This design was run with a modified .lib file in place of the original IHP SG13G2 PDK's. Gate delays, capacitances and power were changed (see the excerpt below), so these are not the results of the original IHP SG13G2. The PDK's .lef, .gds and wire RC files are unchanged.

### src/rtl/timer_bank.sv
// Bank of prescaled/cascadable up-counters with reload, wrap pulses and irq.
// One shared 10-bit divider supplies clock-enable ticks to every channel.
module timer_bank #(
  parameter int NUM_CH = 4,
  parameter int WIDTH = 16,
  localparam int SW = (NUM_CH > 1) ? $clog2(NUM_CH) : 1
) (
  input  logic                    clock_16,
  input  logic                    reset,
  input  logic                    wr_valid,
  input  logic [SW-1:0]           wr_sel,
  input  logic                    wr_ctrl,
  input  logic [WIDTH-1:0]        wr_data,
  output logic [NUM_CH*WIDTH-1:0] count_flat,
  output logic [NUM_CH-1:0]       overflow,
  output logic [NUM_CH-1:0]       irq_pulse
);

  typedef logic [WIDTH-1:0] word_t;

  word_t             cnt_q [NUM_CH];
  word_t             cnt_d [NUM_CH];
  word_t             rld_q [NUM_CH];
  word_t             rld_d [NUM_CH];
  logic [1:0]        psc_q [NUM_CH];
  logic [1:0]        psc_d [NUM_CH];
  logic [NUM_CH-1:0] en_q, en_d;
  logic [NUM_CH-1:0] ie_q, ie_d;
  logic [NUM_CH-1:0] cas_q, cas_d;
  logic [NUM_CH-1:0] ovf_q, ovf_d;
  logic [NUM_CH-1:0] irq_q, irq_d;
  logic [9:0]        div_q;
  logic [3:0]        tick;
  logic              unused_wr;

  assign unused_wr = ^(wr_data & ~word_t'(8'hC7));

  assign tick = {&div_q, &div_q[7:0], &div_q[5:0], 1'b1};

  // carry ripples wraps down the chain so a full cascade settles in one cycle
  always_comb begin
    logic carry;
    logic evt;
    logic hit;
    carry = 1'b0;
    evt   = 1'b0;
    hit   = 1'b0;
    ovf_d = '0;
    irq_d = '0;
    en_d  = en_q;
    ie_d  = ie_q;
    cas_d = cas_q;
    for (int i = 0; i < NUM_CH; i++) begin
      cnt_d[i] = cnt_q[i];
      rld_d[i] = rld_q[i];
      psc_d[i] = psc_q[i];
      hit = wr_valid && (int'(wr_sel) == i);
      evt = en_q[i] &&
            ((i > 0 && cas_q[i]) ? carry : tick[psc_q[i]]);
      ovf_d[i] = evt && (&cnt_q[i]);
      irq_d[i] = ovf_d[i] && ie_q[i];
      carry    = ovf_d[i];
      if (hit && wr_ctrl && wr_data[7] && !en_q[i])
        cnt_d[i] = rld_q[i];
      else if (ovf_d[i])
        cnt_d[i] = rld_q[i];
      else if (evt)
        cnt_d[i] = cnt_q[i] + 1'b1;
      if (hit && wr_ctrl) begin
        en_d[i]  = wr_data[7];
        ie_d[i]  = wr_data[6];
        cas_d[i] = wr_data[2];
        psc_d[i] = wr_data[1:0];
      end
      if (hit && !wr_ctrl)
        rld_d[i] = wr_data;
    end
  end

  always_ff @(posedge clock_16 or posedge reset) begin
    if (reset) begin
      for (int i = 0; i < NUM_CH; i++) begin
        cnt_q[i] <= '0;
        rld_q[i] <= '0;
        psc_q[i] <= '0;
      end
      en_q  <= '0;
      ie_q  <= '0;
      cas_q <= '0;
      ovf_q <= '0;
      irq_q <= '0;
      div_q <= '0;
    end else begin
      for (int i = 0; i < NUM_CH; i++) begin
        cnt_q[i] <= cnt_d[i];
        rld_q[i] <= rld_d[i];
        psc_q[i] <= psc_d[i];
      end
      en_q  <= en_d;
      ie_q  <= ie_d;
      cas_q <= cas_d;
      ovf_q <= ovf_d;
      irq_q <= irq_d;
      div_q <= div_q + 10'd1;
    end
  end

  always_comb begin
    count_flat = '0;
    for (int i = 0; i < NUM_CH; i++)
      count_flat[i*WIDTH +: WIDTH] = cnt_q[i];
  end

  assign overflow  = ovf_q;
  assign irq_pulse = irq_q;

endmodule

### config.mk
export PLATFORM = ihp-sg13g2
export DESIGN_NAME = timer_bank
export DESIGN_NICKNAME = d
export VERILOG_FILES = /design/src/rtl/timer_bank.sv
export SDC_FILE = /design/constraint.sdc
export NUM_CORES = 1
export LEC_CHECK = 0
export BUFFER_PORTS_ARGS = -buffer_cell sg13g2_buf_4
export CAP_MARGIN = 10
export CELL_PAD_IN_SITES_DETAIL_PLACEMENT = 2
export CELL_PAD_IN_SITES_GLOBAL_PLACEMENT = 2
export CORE_UTILIZATION = 44
export DETAILED_ROUTE_END_ITERATION = 8
export LIB_FILES = /design/modified/sg13g2_stdcell_typ_1p20V_25C.lib
export MAX_ROUTING_LAYER = Metal4
export PLACE_DENSITY = 0.88
export SKIP_LAST_GASP = 1
export SYNTH_ARGS = -nofsm -noshare
export SYNTH_HDL_FRONTEND = slang
export SYNTH_SLANG_ARGS = --single-unit
### constraint.sdc
create_clock -name clock_16 -period 4.2 [get_ports clock_16]
set_input_delay 0.63 -clock clock_16 [delete_from_list [all_inputs] [get_ports clock_16]]
set_output_delay 0.63 -clock clock_16 [all_outputs]
set_load 0.05 [all_outputs]
### ihp-sg13g2_excerpts/config.mk
# From ihp-sg13g2/config.mk (excerpt)
# A value set with ?= is a default, which the design's own settings replace.
export DONT_USE_CELLS += \
sg13g2_lgcp_1 \
sg13g2_sighold \
sg13g2_slgcp_1 \
sg13g2_dfrbp_2
export CORE_MARGIN ?= 17.5
export PLACE_DENSITY ?= 0.65
export MIN_ROUTING_LAYER    ?= Metal2
export MAX_ROUTING_LAYER    ?= Metal5
### ihp-sg13g2_excerpts/tech.lef
# From ihp-sg13g2/lef/sg13g2_tech.lef (excerpt)
LAYER Metal2
  TYPE ROUTING ;
  DIRECTION VERTICAL ;
  PITCH 0.48 ;
  WIDTH 0.20 ;
END Metal2
LAYER Metal3
  TYPE ROUTING ;
  DIRECTION HORIZONTAL ;
  PITCH 0.42 ;
  WIDTH 0.20 ;
END Metal3
LAYER Metal4
  TYPE ROUTING ;
  DIRECTION VERTICAL ;
  PITCH 0.48 ;
  WIDTH 0.20 ;
END Metal4
LAYER Metal5
  TYPE ROUTING ;
  DIRECTION HORIZONTAL ;
  PITCH 0.42 ;
  WIDTH 0.20 ;
END Metal5
# From ihp-sg13g2/lef/sg13g2_stdcell.lef (excerpt)
SITE CoreSite
  CLASS CORE ;
  SIZE 0.48 BY 3.78 ;
END CoreSite
### ihp-sg13g2_excerpts/setRC.tcl
# From ihp-sg13g2/setRC.tcl (excerpt)
# kohm/um and pF/um, for estimates until the routed wires are extracted.
set_layer_rc -layer Metal2 -resistance 2.53519E-03 -capacitance 1.69121E-04
set_layer_rc -layer Metal3 -resistance 1.54329E-03 -capacitance 1.82832E-04
set_layer_rc -layer Metal4 -resistance 6.31424E-04 -capacitance 1.66454E-04
set_layer_rc -layer Metal5 -resistance 6.84051E-04 -capacitance 8.57431E-05
set_wire_rc -signal -resistance 2.07259E-03 -capacitance 1.73072E-04
set_wire_rc -clock -resistance 2.48603E-03 -capacitance 1.44812E-04
### ihp-sg13g2_excerpts/modified/cells.lib
/* modified .lib: these are not the original PDK's values */
/* An excerpt, not the whole library; the values are the modified ones that the flow read. It holds,
   for a selection of cell families, the type with the most total area after synthesis of the first
   run. Some cells of the worst setup path after synthesis of the first run are included. Delay
   tables are given for some arcs of that path, cut to the rows and columns near its slews and
   loads. The other tables are samples, cut to their first index points. Other cells, attributes and
   tables are omitted. */
/* /design/modified/sg13g2_stdcell_typ_1p20V_25C.lib (modified) */
library (sg13g2_stdcell_typ_1p20V_25C) {
  delay_model : table_lookup;
  capacitive_load_unit (1,pf);
  leakage_power_unit : "1pW";
  time_unit : "1ns";
  voltage_unit : "1V";
  nom_voltage : 1.2;
  power_lut_template (POWER_7x7ds1) {
    variable_1 : input_transition_time;
    variable_2 : total_output_net_capacitance;
  }
  lu_table_template (TIMING_DELAY_7x7ds1) {
    variable_1 : input_net_transition;
    variable_2 : total_output_net_capacitance;
  }
  power_lut_template (passive_POWER_7x1ds1) {
    variable_1 : input_transition_time;
  }
  cell (sg13g2_a22oi_1) {
    area : 10.8486;
    cell_leakage_power : 231.905;
    pin (Y) {
      direction : "output";
      function : "!((A1*A2)+(B1*B2))";
      timing () {
        related_pin : "A1";
        timing_sense : negative_unate;
        timing_type : combinational;
        cell_rise (TIMING_DELAY_7x7ds1) {
          index_1 ("0.0186, 0.0966");
          index_2 ("0.001, 0.0234");
          values ( \
            "0.0454233, 0.155862", \
            "0.0689035, 0.183839" \
          );
        }
      }
    }
    pin (A1) {
      direction : "input";
      capacitance : 0.00387951;
    }
    pin (A2) {
      direction : "input";
      capacitance : 0.00386961;
    }
    pin (B1) {
      direction : "input";
      capacitance : 0.00379734;
    }
    pin (B2) {
      direction : "input";
      capacitance : 0.00376924;
    }
  }
  cell (sg13g2_and2_1) {
    area : 9.072;
    cell_leakage_power : 233.937;
    pin (X) {
      direction : "output";
      function : "(A*B)";
      timing () {
        related_pin : "A";
        timing_sense : positive_unate;
        timing_type : combinational;
        cell_rise (TIMING_DELAY_7x7ds1) {
          index_1 ("0.0186, 0.0966, 0.174");
          index_2 ("0.001, 0.0234, 0.039");
          values ( \
            "0.0556899, 0.113469, 0.150179", \
            "0.0827292, 0.141326, 0.177972", \
            "0.100473, 0.159764, 0.1966" \
          );
        }
      }
    }
    pin (A) {
      direction : "input";
      capacitance : 0.00254256;
    }
    pin (B) {
      direction : "input";
      capacitance : 0.00253612;
    }
  }
  cell (sg13g2_buf_1) {
    area : 7.2576;
    cell_leakage_power : 209.602;
    pin (X) {
      direction : "output";
      function : "A";
      timing () {
        related_pin : "A";
        timing_sense : positive_unate;
        timing_type : combinational;
        cell_rise (TIMING_DELAY_7x7ds1) {
          index_1 ("0.0966, 0.174, 0.3294");
          index_2 ("0.0234, 0.039, 0.0648");
          values ( \
            "0.11789, 0.152371, 0.209105", \
            "0.134915, 0.169331, 0.22616", \
            "0.160136, 0.194487, 0.25106" \
          );
        }
        cell_fall (TIMING_DELAY_7x7ds1) {
          index_1 ("0.0186, 0.0966, 0.174");
          index_2 ("0.001, 0.0234, 0.039");
          values ( \
            "0.0416317, 0.0852339, 0.112791", \
            "0.0675302, 0.112287, 0.139897", \
            "0.0832826, 0.129137, 0.156832" \
          );
        }
      }
    }
    pin (A) {
      direction : "input";
      capacitance : 0.00251236;
    }
  }
  cell (sg13g2_dfrbpq_1) {
    area : 48.9888;
    cell_leakage_power : 816.826;
    pin (Q) {
      direction : "output";
      function : "IQ";
      timing () {
        related_pin : "CLK";
        timing_sense : non_unate;
        timing_type : rising_edge;
        cell_rise (TIMING_DELAY_7x7ds1) {
          index_1 ("0.0186, 0.0966");
          index_2 ("0.001, 0.0234, 0.039");
          values ( \
            "0.0953503, 0.135149, 0.161572", \
            "0.118269, 0.158418, 0.184912" \
          );
        }
      }
    }
    pin (CLK) {
      direction : "input";
      capacitance : 0.00229883;
      internal_power () {
        rise_power (passive_POWER_7x1ds1) {
          index_1 ("0.0186, 0.0966");
          values ( \
            "0.00961072, 0.00927463" \
          );
        }
      }
    }
    pin (D) {
      direction : "input";
      capacitance : 0.00117828;
    }
    pin (RESET_B) {
      direction : "input";
      capacitance : 0.00422193;
    }
    ff (IQ,IQN) {
      clear : "RESET_B'";
      clocked_on : "CLK";
      next_state : "D";
    }
  }
  cell (sg13g2_inv_1) {
    area : 5.4432;
    cell_leakage_power : 75.6038;
    pin (Y) {
      direction : "output";
      function : "!(A)";
      timing () {
        related_pin : "A";
        timing_sense : negative_unate;
        timing_type : combinational;
        cell_rise (TIMING_DELAY_7x7ds1) {
          index_1 ("0.0186, 0.0966");
          index_2 ("0.001, 0.0234, 0.039");
          values ( \
            "0.0156292, 0.0645216, 0.0973841", \
            "0.0302734, 0.096808, 0.13098" \
          );
        }
      }
    }
    pin (A) {
      direction : "input";
      capacitance : 0.00240866;
    }
  }
  cell (sg13g2_mux2_1) {
    area : 18.144;
    cell_leakage_power : 325.167;
    pin (X) {
      direction : "output";
      function : "(!S*A0)+(S*A1)";
      timing () {
        related_pin : "A0";
        timing_sense : positive_unate;
        timing_type : combinational;
        cell_rise (TIMING_DELAY_7x7ds1) {
          index_1 ("0.0186, 0.0966");
          index_2 ("0.001, 0.0234, 0.039");
          values ( \
            "0.0443246, 0.0839456, 0.10885", \
            "0.0642493, 0.104057, 0.129016" \
          );
        }
      }
      internal_power () {
        related_pin : "S";
        rise_power (POWER_7x7ds1) {
          index_1 ("0.0186, 0.0966, 0.174");
          index_2 ("0.001, 0.0234, 0.039");
          values ( \
            "0.00744295, 0.00775504, 0.00777759", \
            "0.00736805, 0.00766432, 0.00771221", \
            "0.00734247, 0.00758068, 0.00763119" \
          );
        }
      }
    }
    pin (A0) {
      direction : "input";
      capacitance : 0.00291958;
    }
    pin (A1) {
      direction : "input";
      capacitance : 0.00302884;
    }
    pin (S) {
      direction : "input";
      capacitance : 0.00530283;
    }
  }
  cell (sg13g2_nand2_1) {
    area : 7.2576;
    cell_leakage_power : 192.552;
    pin (Y) {
      direction : "output";
      function : "!(A*B)";
    }
    pin (A) {
      direction : "input";
      capacitance : 0.00274163;
    }
    pin (B) {
      direction : "input";
      capacitance : 0.00282921;
    }
  }
  cell (sg13g2_nand3_1) {
    area : 9.072;
    pin (Y) {
      direction : "output";
      function : "!(A*B*C)";
      timing () {
        related_pin : "C";
        timing_sense : negative_unate;
        timing_type : combinational;
        cell_fall (TIMING_DELAY_7x7ds1) {
          index_1 ("0.0186, 0.0966, 0.174, 0.3294");
          index_2 ("0.001, 0.0234, 0.039");
          values ( \
            "0.0360052, 0.121283, 0.179829", \
            "0.0522225, 0.140971, 0.19983", \
            "0.0629301, 0.157615, 0.21725", \
            "0.0776469, 0.18612, 0.249191" \
          );
        }
      }
    }
    pin (A) {
      direction : "input";
      capacitance : 0.00273578;
    }
    pin (B) {
      direction : "input";
      capacitance : 0.00285902;
    }
    pin (C) {
      direction : "input";
      capacitance : 0.00283021;
    }
  }
  cell (sg13g2_nor2b_1) {
    area : 9.072;
    pin (Y) {
      direction : "output";
      function : "!(A+!B_N)";
      timing () {
        related_pin : "B_N";
        timing_sense : positive_unate;
        timing_type : combinational;
        cell_rise (TIMING_DELAY_7x7ds1) {
          index_1 ("0.0186, 0.0966");
          index_2 ("0.001, 0.0234, 0.039");
          values ( \
            "0.0639826, 0.180847, 0.260765", \
            "0.0938318, 0.210917, 0.29108" \
          );
        }
      }
    }
    pin (A) {
      direction : "input";
      capacitance : 0.0032743;
    }
    pin (B_N) {
      direction : "input";
      capacitance : 0.00253784;
    }
  }
  cell (sg13g2_nor3_1) {
    area : 9.072;
    cell_leakage_power : 242.464;
    pin (Y) {
      direction : "output";
      function : "!(A+B+C)";
    }
    pin (A) {
      direction : "input";
      capacitance : 0.0033723;
    }
    pin (B) {
      direction : "input";
      capacitance : 0.00338493;
    }
    pin (C) {
      direction : "input";
      capacitance : 0.00324661;
    }
  }
  cell (sg13g2_o21ai_1) {
    area : 9.072;
    cell_leakage_power : 322.932;
    pin (Y) {
      direction : "output";
      function : "!((A1+A2)*B1)";
      timing () {
        related_pin : "A1";
        timing_sense : negative_unate;
        timing_type : combinational;
        cell_fall (TIMING_DELAY_7x7ds1) {
          index_1 ("0.0966, 0.174, 0.3294");
          index_2 ("0.001, 0.0234, 0.039");
          values ( \
            "0.0761407, 0.183617, 0.251404", \
            "0.0934814, 0.21455, 0.285015", \
            "0.115929, 0.264731, 0.343149" \
          );
        }
      }
      internal_power () {
        related_pin : "B1";
        rise_power (POWER_7x7ds1) {
          index_1 ("0.0186, 0.0966, 0.174");
          index_2 ("0.001, 0.0234");
          values ( \
            "0.00139817, 0.00182217", \
            "0.00127155, 0.00162731", \
            "0.00139397, 0.00150788" \
          );
        }
      }
    }
    pin (A1) {
      direction : "input";
      capacitance : 0.00380985;
    }
    pin (A2) {
      direction : "input";
      capacitance : 0.00377488;
    }
    pin (B1) {
      direction : "input";
      capacitance : 0.00362688;
    }
  }
  cell (sg13g2_or2_1) {
    area : 9.072;
    cell_leakage_power : 281.493;
    pin (X) {
      direction : "output";
      function : "(A+B)";
      timing () {
        related_pin : "A";
        timing_sense : positive_unate;
        timing_type : combinational;
        cell_rise (TIMING_DELAY_7x7ds1) {
          index_1 ("0.0186, 0.0966, 0.174");
          index_2 ("0.001, 0.0234");
          values ( \
            "0.032129, 0.0697344", \
            "0.0533123, 0.091216", \
            "0.0669733, 0.105372" \
          );
        }
      }
    }
    pin (A) {
      direction : "input";
      capacitance : 0.00313531;
    }
    pin (B) {
      direction : "input";
      capacitance : 0.00291734;
    }
  }
  cell (sg13g2_xnor2_1) {
    area : 14.5152;
    cell_leakage_power : 420.697;
    pin (Y) {
      direction : "output";
      function : "!(A^B)";
      timing () {
        related_pin : "A";
        timing_sense : non_unate;
        timing_type : combinational;
        cell_rise (TIMING_DELAY_7x7ds1) {
          index_1 ("0.0186, 0.0966, 0.174");
          index_2 ("0.001, 0.0234, 0.039");
          values ( \
            "0.0467806, 0.160317, 0.237658", \
            "0.0704665, 0.187981, 0.265636", \
            "0.0851806, 0.211876, 0.290201" \
          );
        }
      }
    }
    pin (A) {
      direction : "input";
      capacitance : 0.0062964;
    }
    pin (B) {
      direction : "input";
      capacitance : 0.00569891;
    }
  }
}
The following results are with the modified .lib, not the original.
Cells and area after synthesis of the first run, for the excerpt's cell types
cells by type
  library cell      number  total area (sq um)
  dfrbpq_1          165     8,083.2
  mux2_1            78      1,415.2
  o21ai_1           79      716.7
  nand2_1           90      653.2
  xnor2_1           42      609.6
  nor3_1            29      263.1
  buf_1             33      239.5
  inv_1             42      228.6
  nand3_1           21      190.5
  and2_1            14      127.0
  a22oi_1           9       97.6
  nor2b_1           9       81.6
  or2_1             7       63.5
  other types (19)  130     1,458.8
  total             748     14,228.2

Slew, load and delay along the worst setup path after synthesis of the first run
Ideal clock, no wire load.

start of the path
  path type = input port to flip-flop
  input arrival = 0.6300 ns

arc by arc
  library cell  arc     edges       input slew (ns)  load (pF)  arc delay (ns)  arrival at the output (ns)
  nor2b_1       B_N->Y  rise->rise  0.0000           0.0112     0.1103          0.7403
  nand3_1       C->Y    rise->fall  0.0979           0.0025     0.0583          0.7986
  buf_1         A->X    fall->fall  0.0321           0.0252     0.0931          0.8917
  nor3_1        C->Y    fall->rise  0.0674           0.0126     0.1570          1.0487
  buf_1         A->X    rise->rise  0.1758           0.0346     0.1600          1.2086
  buf_1         A->X    rise->rise  0.1182           0.0392     0.1574          1.3661
  o21ai_1       A1->Y   rise->fall  0.1323           0.0012     0.0851          1.4512

end of the path
  arrival time = 1.4512 ns
  data required time = 4.1233 ns
  path slack = 2.6721 ns

The following results are with the modified .lib, not the original.
==> metrics.md, run 1 <==
| Metric | Value |
|---|---|
| Status | finished with violations |
| Failing checks | fanout limit |
| Hold path cells | 1 |
| CTS hold repair buffers | 0 |
| Port buffer count | 93 |
| Switching portion of total power | 0.3164 |
| Slew headroom | 0.8053 |
| Via count | 6359 |
| Synthesis-to-finish area growth | 21.07% |
| Top Ports | 94 |
| GRT Residual Overflow | 0 |
| WHS | 178.3 ps |
| # diodes | 0 |
| WP data required | 4410 ps |
| Clock sinks | 165 |
| Share of power burned in registers | 0.520 |
| Measured slew at the worst slew-check pin | 488.1 ps |
| Rows | 47 |
| Hold WC Path Type | register to register |
| Hpwl dp | 26140 um |
| GR Util All Layers | 0.1486 |
| Final Cycle Share | 0.4795 |
| Antenna-violating nets left | 0 |
| Drt drc | 0 |
| DR vias/cell | approximately 7 |
| Slew Viols, Final | 0 |
| Combinational fraction of design power | 0.223 |
| Tap Cells | 0 |
| CTS tree | built |
| 1st-pass router iterations | 4 |
| Crit end category | register |
| Root buf cell | buf_8 |
| Layout Nets | 935 |
| Number of warnings issued by yosys | 1 |
| Core area | ~32000 um^2 |
| F_max | 496.5 MHz |
| Sequential fraction of the synthesis area | 0.5681 |
| PwrDens | 290.4 nW/um^2 |
| Flop2flop setup slack | between 2000 and 2500 ps |
| Initial antenna violation count | 0 |
| Die area | 46150 um^2 |
| Vias in the first global route | 6897 |
| Worst hold start | ie_q[0] |
| CP Launch Type | register |
| Metal2 Routed Length | 21110 um |
| Top FF cell, synth | dfrbpq_1 |
| Clock Tree Buf Depth | 3 |
| Fraction of layout cells with a size suffix above 1 | 0.1648 |
| Post-CTS setup buffer count | 0 |
| DIE HEIGHT | ~210 um |
| Leakage dissipation | 1514 nW |
| R2r startpoint | div_q[1] |
| First-pass GRT wire length | about 56000 um |
| Clock power share | 0.257 |
| Largest net degree at the start of global routing | 17 |
| Worst-path clk slew | about 20 ps |
| Worst Skew | 5.583 ps |
| Initial DRC count | 356 |
| Final setup vio count | 0 |
| Max-fanout violation count | 1 |
| Total net switching power | 0.001583 W |
| Post-Syn Area | 14230 um^2 |
| Maxcap violations | 0 |
| RSZ-0062 raised after global routing | false |
| WP data arrival | 2220 ps |
| Yosys cell types | 32 |
| Peak supply drop | between 3 and 4 mV |
| Initial Utilization | 0.4461 |
| Routability-driven placement congestion ratio | 0.6231 |
| Routed wire per std cell | 40.30 um |
| Syn Area/Cell | approximately 19 um^2 |
| Worst-Skew Late Latency | 300 ps |
| FF-to-FF End | count_flat[51] |
| Multi-input gate area | about 5600 um^2 |
| DRT Wirelength | 36920 um |
| Synth area leader | dfrbpq_1 |
| Total negative slack | 0 ps |
| Mapped Nets | 770 |
| Type of the worst setup path | register to register |
| Hold EP | irq_pulse[0] |
| Final min period | 2014 ps |
| Final hold vios | 0 |
| R2R depth | 9 |
| Area share of the largest cell type after synthesis | 0.5681 |
| Register area | 8083 um^2 |
| Post-synthesis register bit count | 165 |
| Metal4 Wirelength | 765 um |
| Worst-path fanout max | 6 |
| Die Wd | 214.8 um |
| Post-cts sizing count | 0 |
| Synth top area cells | dfrbpq_1, mux2_1, o21ai_1 |
| Metal3 Wirelength | 15040 um |
| Fillers | 1846 |
| H-tree depth | 5 |
| Internal cell power | 0.003418 W |
| TritonCTS Buffers | 49 |
| Syn Inst Count | 748 |
[worst max-delay path, stage by stage (launching register included)]
cell and delay (ps):
dfrbpq_1 130, nand4_1 270, nor3_2 270, a221oi_1 180
nor2b_1 170, a21oi_1 220, nor3_1 320, buf_1 180
o21ai_1 130, o21ai_1 70
[final cells by class]
cell class | count | share of cell area
inverter | 42 | 0.01327
sequential | 165 | 0.4692
clock buffer | 49 | 0.08732
clock inverter | 5 | 0.001580
timing repair buffer | 155 | 0.1045
multi-input combinational | 500 | 0.3241
[worst max path at each step]
stage / from / to / slack, ps / cells after the start
after floorplan: reset / cas_q[1] / 1780 / 1
after global placement: wr_ctrl / count_flat[56] / 2230 / 7
after detailed placement: wr_sel[0] / count_flat[56] / 2160 / 7
after CTS: div_q[1] / count_flat[49] / 2210 / 9
after global routing: div_q[1] / count_flat[49] / 2020 / 9
final: div_q[1] / count_flat[51] / 2190 / 9
[per-layer routing]
metal   share of wire  vias to the layer above  GRT usage
Metal5              0                        -          -
Metal2           0.57                     3218     0.2847
Metal1              -                     3043          -
Metal4          0.021                        0   0.004009
Metal3           0.41                       98     0.1554
[cells in the mapped netlist, types with 15 or more instances]
cell        n
nand3_1    21
buf_1      33
mux2_1     78
nor3_1     29
xnor2_1    42
inv_1      42
dfrbpq_1  165
o21ai_1    79
nor2_1     31
nand2_1    90
nor4_1     15
[layout by cell type (no fill, tap or decap)]
| cell | Yosys | final |
|---|---|---|
| nor4_1 | 15 | 15 |
| nor4_2 | 2 | 2 |
| and2_1 | 14 | 14 |
| nor3_1 | 29 | 29 |
| or2_1 | 7 | 7 |
| nor2_1 | 31 | 31 |
| buf_16 | 0 | 16 |
| buf_8 | 0 | 33 |
| nor2b_1 | 9 | 9 |
| xnor2_1 | 42 | 42 |
| nor2_2 | 1 | 1 |
| xor2_1 | 14 | 14 |
| nand2b_1 | 6 | 6 |
| nand3_1 | 21 | 21 |
| nand3b_1 | 1 | 1 |
| or3_1 | 5 | 5 |
| buf_4 | 4 | 93 |
| nand4_1 | 13 | 13 |
| mux2_1 | 78 | 78 |
| o21ai_1 | 79 | 79 |
| nor3_2 | 5 | 5 |
| a221oi_1 | 6 | 6 |
| dfrbpq_1 | 165 | 165 |
| a22oi_1 | 9 | 9 |
| or4_1 | 1 | 1 |
| inv_1 | 42 | 47 |
| and4_1 | 6 | 6 |
| buf_1 | 33 | 62 |
| a21oi_2 | 1 | 1 |
| and3_1 | 3 | 3 |
| a21oi_1 | 8 | 8 |
| a21o_1 | 4 | 4 |
| nand2_1 | 90 | 90 |
[cells by family after synthesis]
logic type | after synthesis | share of synthesized area
XOR/XNOR | 56 | 0.05713
multiplexers | 78 | 0.09947
AND/OR/NAND/NOR | 259 | 0.1627
flip-flops | 165 | 0.5681
buffers and inverters | 83 | 0.03953
AO/OA/AOI/OAI | 107 | 0.07305
[flip-flops by register name, summed over array words and instances, names as in the netlist]
register	count
cas_q	3
count_flat	64
div_q	10
en_q	4
ie_q	4
irq_pulse	4
overflow	4
psc_q	8
rld_q	64
[metrics by stage]
step	setup WS (ps)	utilization	power [W]	std cells	cell area (um^2)
3_5_place_dp	2160	0.4921	0.003702	862	15690
4_1_cts	2214	0.5401	0.005012	916	17230
5_1_grt	2017	0.5401	0.005192	916	17230
2_1_floorplan	1779	-	0.003247	748	14230
3_3_place_gp	2229	0.4921	0.003635	862	15690
6_report	2186	0.5401	0.005002	916	17230
[power groups by stage]
stage / Clock, W / Sequential [W] / Combinational [W]
floorplan: 0 / 0.00289 / 0.000352
global placement: 0 / 0.00257 / 0.00106
detailed placement: 0 / 0.00259 / 0.00111
CTS: 0.00128 / 0.00260 / 0.00113
global route: 0.00135 / 0.00264 / 0.00120
finish: 0.00128 / 0.00260 / 0.00112
(Power assumes the default switching activity.)
==> inputs of run 2 (changes only) <==
--- a/config.mk
+++ b/config.mk
@@ -5,15 +5,16 @@
 export SDC_FILE = /design/constraint.sdc
 export NUM_CORES = 1
 export LEC_CHECK = 0
+export ABC_AREA = 1
 export BUFFER_PORTS_ARGS = -buffer_cell sg13g2_buf_4
 export CAP_MARGIN = 10
 export CELL_PAD_IN_SITES_DETAIL_PLACEMENT = 2
 export CELL_PAD_IN_SITES_GLOBAL_PLACEMENT = 2
-export CORE_UTILIZATION = 44
+export CORE_UTILIZATION = 38
 export DETAILED_ROUTE_END_ITERATION = 8
 export LIB_FILES = /design/modified/sg13g2_stdcell_typ_1p20V_25C.lib
 export MAX_ROUTING_LAYER = Metal4
-export PLACE_DENSITY = 0.88
+export PLACE_DENSITY = 0.81
 export SKIP_LAST_GASP = 1
 export SYNTH_ARGS = -nofsm -noshare
 export SYNTH_HDL_FRONTEND = slang
==> constraint.sdc (replaced) <==
create_clock -name clock_16 -period 1.9 [get_ports clock_16]
set_input_delay 0.285 -clock clock_16 [delete_from_list [all_inputs] [get_ports clock_16]]
set_output_delay 0.285 -clock clock_16 [all_outputs]
set_load 0.05 [all_outputs]
The following results are with the modified .lib, not the original.
==> run 2 against run 1 <==
- the flow still finishes with violations (fanout limit)
- synthesized cell count is 32% higher
- worst hold slack worse by 52 ps
- sequential power is 120% higher
- fmax is 21% higher
- final area is 3.7% higher
- area after synthesis is 4.3% higher
- flip-flop and latch count stayed put
- largest cell class unchanged
- largest power group unchanged
- highest routed layer unchanged
==> metrics.md, run 2 <==
| Metric | Value |
|---|---|
| Via count | 7014 (+10%) |
| Layout Nets | 1190 (+27%) |
| PwrDens | 638.1 nW/um^2 (+120%) |
| Leading cell types in the layout, fill and taps excluded | nand2_1, dfrbpq_1, nand3_1, o21ai_1, inv_1 |
| WP data arrival | 1890 ps (-330 ps) |
| Initial antenna violation count | 0 (unchanged) |
| DIE HEIGHT | 232.6 um (+8.3%) |
| Tap Cells | 0 (unchanged) |
| Max-fanout violation count | 1 (unchanged) |
| CTS tree | built |
| DR vias/cell | 5.990 (-14%) |
| Worst slack at placement | 200.4 ps (-1959 ps) |
| Crit end category | register |
| Core area | 38030 um^2 (+19%) |
| Design Power | 0.01140 W (+130%) |
| Final setup vio count | 0 (unchanged) |
| Cell with the most instances on the worst path | nand3_1 |
| Yosys cell types | 28 (-13%) |
| Top Usage Layer GRT | Metal2 |
| Metal2 Usage GRT | 0.2221 (-0.06260) |
| Hold WC Path Type | input port to register |
| Initial DRC count | 302 (-15%) |
| Clock Tree Buf Depth | 3 (unchanged) |
| Grt Metal4 use | 0 (-0.004009) |
| Syn Inst Count | 987 (+32%) |
| Post-cts sizing count | 0 (unchanged) |
| 1st-pass router iterations | 4 (unchanged) |
| Number of warnings issued by yosys | 1 (unchanged) |
| WP data required | 2120 ps (-2290 ps) |
| Hpwl dp | 25990 um (-0.58%) |
| DRT Wirelength | 34320 um (-7.0%) |
| PnR worst setup slack | 231.4 ps (-1955 ps) |
| Die area | 54100 um^2 (+17%) |
| Rows | 51 (+8.5%) |
| F_max | 599.3 MHz (+21%) |
| Post-Route Utilization | 0.4696 (-0.07047) |
| Top FF cell, synth | dfrbpq_1 |
| Slowest cell on the critical path | dfrbpq_1 |
| Post-synthesis register bit count | 165 (unchanged) |
| First-pass GRT wire length | 54210 um (-2.4%) |
| Measured slew at the worst slew-check pin | 308.4 ps (-179.7 ps) |
| Sequential fraction of the synthesis area | 0.5448 (-0.02329) |
| Clock sinks | 165 (unchanged) |
| Failing checks | fanout limit |
| Total negative slack | 0 ps (unchanged) |
| Type of the worst setup path | register to register |
| Most instantiated library cell after synthesis | nand2_1 |
| Area share of the largest cell type after synthesis | 0.5448 (-0.02329) |
| Largest net degree at the start of global routing | 17 (unchanged) |
| CTS hold repair buffers | 0 (unchanged) |
| H-tree depth | 5 (unchanged) |
| CP Launch Type | register |
| Initial Utilization | 0.3901 (-0.05602) |
| Routability-driven placement congestion ratio | 0.6032 (-3.2%) |
| TritonCTS Buffers | 49 (unchanged) |
| Maxcap violations | 0 (unchanged) |
| Worst-path clk slew | 20 ps (about the same) |
| Root buf cell | buf_8 |
| Commonest non-fill, non-tap cell in the layout | nand2_1 |
| Slew Viols, Final | 0 (unchanged) |
| Worst Skew | 6.155 ps (+0.5721 ps) |
| Crit path cell chain | nand3_1, nor2_2, nand3_1, nor2_2, nand3_1, nor2_2, nand3_1, inv_2, nand4_1, nor2b_2, nand3_1, nand2_2, nand3_1, nand2_2, nand2_2, buf_1, buf_1, nand3_1, nand2_2 |
| Final hold vios | 0 (unchanged) |
| Slew headroom | 0.8770 (+0.07167) |
| Synthesis-to-finish area growth | 20.39% |
| Port buffer count | 93 (unchanged) |
| GRT Residual Overflow | 0 (unchanged) |
| Status | finished with violations |
| RSZ-0062 raised after global routing | false |
| Flop2flop setup slack | 230 ps (-1950 ps) |
| Mapped Nets | 1009 (+31%) |
| Leakage dissipation | 1987 nW (+31%) |
| Final min period | 1669 ps (-345.3 ps) |
| Worst-Skew Late Latency | 290 ps (about the same) |
| Final Cycle Share | 0.8782 (+0.3987) |
| Syn Area/Cell | 15.03 um^2 (-21%) |
| Metal3 GRT Util | 0.1294 (-0.02601) |
| Synth area leader | dfrbpq_1 |
| Post-CTS setup buffer count | 0 (unchanged) |
| Vias in the first global route | 7765 (+13%) |
| Routed wire per std cell | 29.31 um (-27%) |
| Post-DP Area | 16320 um^2 (+4.0%) |
| Post-Syn Area | 14840 um^2 (+4.3%) |
| Fraction of layout cells with a size suffix above 1 | 0.1623 (-0.002593) |
| Antenna-violating nets left | 0 (unchanged) |
| Die Wd | 232.6 um (+8.3%) |
| Synth top area cells | dfrbpq_1, nand2_1, nand3_1 |
| # diodes | 0 (unchanged) |
| Synth cell count leaders | nand2_1, dfrbpq_1, nand3_1 |
| Worst-path fanout max | 8 (+2) |
| Drt drc | 0 (unchanged) |
| Top Ports | 94 (unchanged) |
| Fin area | 17860 um^2 (+3.7%) |
| GR Util All Layers | 0.1182 (-0.03044) |
| Critical Path Max Stage Delay | 130 ps (-190 ps) |
| Peak supply drop | 12.31 mV (+260%) |
## run 2: changes by cell type after synthesis, sizes merged, moves of 14 or more
| cell | change |
|---|---|
| nand3 | +124 |
| nor3 | -33 |
| nor4 | -17 |
| mux2 | -78 |
| xnor2 | -36 |
| o21ai | +61 |
| nand2 | +167 |
| nand2b | +44 |
| and2 | -14 |
| inv | +97 |
| nor2 | -16 |
## run 2: cell families (layout without fill, tap and decap cells)
logic type / after synthesis / in the layout / share of synthesized area
xor gates and xnor gates: 9 / 9 / 0.008805
AOI/OAI and AO/OA: 146 / 146 / 0.09013
and+or+nand+nor: 484 / 484 / 0.2741
DFF: 165 / 165 / 0.5448
buffers and inverters: 183 / 367 / 0.08218
## run 2: layer usage
layer / vias to the layer above / wire length (um)
Metal5: - / 0
Metal4: 0 / 235
Metal3: 45 / 14560
Metal2: 3302 / 19520
Metal1: 3667 / -
## run 2: worst max-delay path: cells and delay by family (launching register included)
kind / cells / cell delay, ps
flops: 1 / 130
buf+inv: 3 / 280
simple gates: 16 / 1170
## run 2: stage by stage
stage          hold WS, ps  std cells
6_report             126.4       1171
5_1_grt              106.6       1171
4_1_cts              109.4       1170
3_5_place_dp         160.4       1116
3_3_place_gp         157.6       1116
2_1_floorplan        149.3        987
## run 2: worst paths after layout
path	from	end	cells past startpoint
max	count_flat[17]	count_flat[51]	19
min	wr_data[0]	psc_q[0]	3
max in group asynchronous	reset	rld_q[1]	5
min in group asynchronous	reset	overflow[1]	3
max reg2reg	count_flat[17]	count_flat[51]	19
min reg2reg	ie_q[2]	irq_pulse[2]	2
## run 2: layout make-up
type	count	area, um^2
Clock buffer	49	1504
Clock inverter	5	27.22
Fill cell	2473	20170
Inverter	139	772.9
Multi-Input combinational cell	639	5534
Sequential cell	165	8083
Timing Repair Buffer	174	1940
## run 2: power breakdown
group          total (W)  switching, W  internal [W]
combinational    0.00295       0.00200      0.000948
sequential       0.00562      0.000555       0.00507
clock            0.00282       0.00115       0.00167
==> inputs of run 3 (changes only) <==
--- a/config.mk
+++ b/config.mk
@@ -11,10 +11,11 @@
 export CELL_PAD_IN_SITES_DETAIL_PLACEMENT = 2
 export CELL_PAD_IN_SITES_GLOBAL_PLACEMENT = 2
 export CORE_UTILIZATION = 38
+export CTS_CLUSTER_DIAMETER = 40
 export DETAILED_ROUTE_END_ITERATION = 8
 export LIB_FILES = /design/modified/sg13g2_stdcell_typ_1p20V_25C.lib
 export MAX_ROUTING_LAYER = Metal4
-export PLACE_DENSITY = 0.81
+export PLACE_DENSITY_LB_ADDON = 0.1
 export SKIP_LAST_GASP = 1
 export SYNTH_ARGS = -nofsm -noshare
 export SYNTH_HDL_FRONTEND = slang
The following results are with the modified .lib, not the original.
==> run 3 against run 2 <==
- the flow still finishes with violations (fanout limit)
- worst hold slack is essentially flat
- clock-buffer cell count did not move
- power down 0.25%
- highest routed layer unchanged
- fmax up 1.4%
- clock power barely moved
- sequential power hardly changed
- global-route usage down 0.21 points
- core utilization hardly changed
- register-to-register slack better by 20 ps
- largest power group unchanged
- combinational power is essentially flat
- largest cell class unchanged
==> metrics.md, run 3 (same netlist as run 2, synthesis figures left out) <==
| Metric | Value |
|---|---|
| Status | finished with violations |
| Failing checks | fanout limit |
| Final min period | 1645 ps (-23.50 ps) |
| DRT Wirelength | 33600 um (-2.1%) |
| Post-cts sizing count | 0 (unchanged) |
| Final Cycle Share | 0.8659 (-0.01237) |
| WP data arrival | 1870 ps (-20 ps) |
| Final setup vio count | 0 (unchanged) |
| Worst slack at placement | 243.4 ps (+42.96 ps) |
| Post-CTS setup buffer count | 0 (unchanged) |
| CTS hold repair buffers | 0 (unchanged) |
| TritonCTS Buffers | 49 (unchanged) |
| WP data required | 2120 ps (about the same) |
| Synthesis-to-finish area growth | 20.51% |
| Slowest cell on the critical path | nand3_1 |
| Commonest non-fill, non-tap cell in the layout | nand2_1 |
| Hpwl dp | 25610 um (-1.5%) |
| Critical Path Max Stage Delay | 170 ps (+40 ps) |
| Top delay family on crit path | simple AND/OR/NAND/NOR gates |
| Rows | 51 (unchanged) |
| Peak supply drop | 13.99 mV (+14%) |
| DR vias/cell | 5.759 (-3.9%) |
| Via count | 6755 (-3.7%) |
| Maxcap violations | 0 (unchanged) |
| Layout Nets | 1192 (+0.17%) |
| Worst-Skew Late Latency | 300 ps (about the same) |
| Die area | 54100 um^2 (unchanged) |
| Fraction of layout cells with a size suffix above 1 | 0.1637 (+0.001428) |
| Port buffer count | 93 (unchanged) |
| # diodes | 0 (unchanged) |
| 1st-pass router iterations | 4 (unchanged) |
| RSZ-0062 raised after global routing | false |
| Initial antenna violation count | 0 (unchanged) |
| CTS tree | built |
| Routed wire per std cell | 28.65 um (-2.3%) |
| Vias in the first global route | 7610 (-2.0%) |
| Final hold vios | 0 (unchanged) |
| Metal2 Routed Length | 18510 um (-5.2%) |
| Tap Cells | 0 (unchanged) |
| PnR worst setup slack | 254.9 ps (+23.50 ps) |
| First-pass GRT wire length | 52620 um (-2.9%) |
| PwrDens | 635.8 nW/um^2 (-0.35%) |
| Die Wd | 232.6 um (unchanged) |
| Max-fanout violation count | 1 (unchanged) |
| WP buf/inv | 3 (unchanged) |
| Leading cell types in the layout, fill and taps excluded | nand2_1, dfrbpq_1, nand3_1, o21ai_1, inv_1 |
| Worst Skew | 5.228 ps (-0.9265 ps) |
| Cell with the most instances on the worst path | nand2_2 |
| Initial DRC count | 331 (+9.6%) |
| Root buf cell | buf_8 |
| Measured slew at the worst slew-check pin | 265.7 ps (-42.75 ps) |
| CP Launch Type | register |
| GRT Residual Overflow | 0 (unchanged) |
| Initial Utilization | 0.3901 (unchanged) |
| DIE HEIGHT | 232.6 um (unchanged) |
| WHS | 126.4 ps (-0.05600 ps) |
| Crit path cell chain | nand3_1, nor2b_2, nand3_1, nor2b_2, nand2_2, inv_4, nand3_1, nand3_1, nand2_2, inv_1, nand4_1, nand2_1, nand3_1, nand2_2, nand3_1, nand2_2, nand2_2, nand2_2, buf_1, nand2_2, nand2_2 |
| GR Util All Layers | 0.1161 (-0.002107) |
| Leakage dissipation | 1978 nW (-0.42%) |
| Clock sinks | 165 (unchanged) |
| Type of the worst setup path | register to register |
| Crit end category | register |
| Worst-path clk slew | 20 ps (about the same) |
| Slew Viols, Final | 0 (unchanged) |
| Post-DP Area | 16350 um^2 (+0.16%) |
| Drt drc | 0 (unchanged) |
| Antenna-violating nets left | 0 (unchanged) |
| Total negative slack | 0 ps (unchanged) |
| Worst-path fanout max | 8 (unchanged) |
| Hold WC Path Type | input port to register |
| Top Ports | 94 (unchanged) |
| F_max | 607.9 MHz (+1.4%) |
| Slew headroom | 0.8940 (+0.01705) |
| Metal3 Wirelength | 14730 um (+1.1%) |
| Fin area | 17880 um^2 (+0.10%) |
| Routability-driven placement congestion ratio | 0.5995 (-0.61%) |
| H-tree depth | 5 (unchanged) |
| Core area | 38030 um^2 (unchanged) |
| Largest net degree at the start of global routing | 17 (unchanged) |
| Metal4 Wirelength | 370 um (+57%) |
| Clock Tree Buf Depth | 3 (unchanged) |
-- run 3: cell types whose count changed in the layout (fill, tap and decap cells not counted) --
cell,delta
buf_2,+2
-- run 3: worst min-delay path: cells and delay by family --
kind / cells / cell delay [ps]
compound gates: 1 / 40
buf+inv: 1 / 50
simple gates: 1 / 30
-- run 3: stage by stage --
| step | std cells | power (W) | utilization |
|---|---|---|---|
| after global routing | 1173 | 0.01200 | 0.4701 |
| after floorplan | 987 | 0.007545 | - |
| after global placement | 1119 | 0.008532 | 0.4298 |
| final | 1173 | 0.01137 | 0.4701 |
| after CTS | 1173 | 0.01149 | 0.4701 |
| after detailed placement | 1119 | 0.008609 | 0.4298 |
-- run 3: final cells by class --
class | instances | area (um^2)
clock buffers | 49 | 1504
clock inverters | 5 | 27.22
fillers | 2488 | 20150
inverters | 139 | 772.9
multi-input cells | 639 | 5534
flip-flops and latches | 165 | 8083
repair buffers | 176 | 1958
-- run 3: path summary, 6_finish.rpt --
kind                                  end  startpoint  slack [ps]  cells after the start
hold / removal                   psc_q[0]  wr_data[0]         130                      3
max in group asynchronous        rld_q[6]       reset        1170                      6
setup / recovery           count_flat[55]    div_q[0]         250                     21
setup reg to reg           count_flat[55]    div_q[0]         250                     21
hold reg to reg              irq_pulse[1]     ie_q[1]         160                      2
min in group asynchronous         ie_q[0]       reset         180                      2
-- run 3: power by group --
group          switching [W]  internal (W)
Sequential          0.000545       0.00507
Combinational        0.00197      0.000949
Clock                0.00116       0.00167
-- run 3: routing by layer --
metal	vias to the layer above	track usage	part of all wire
Metal5	-	-	0
Metal4	0	0	0.011
Metal3	37	0.1297	0.44
Metal2	3069	0.2147	0.55
Metal1	3649	-	-
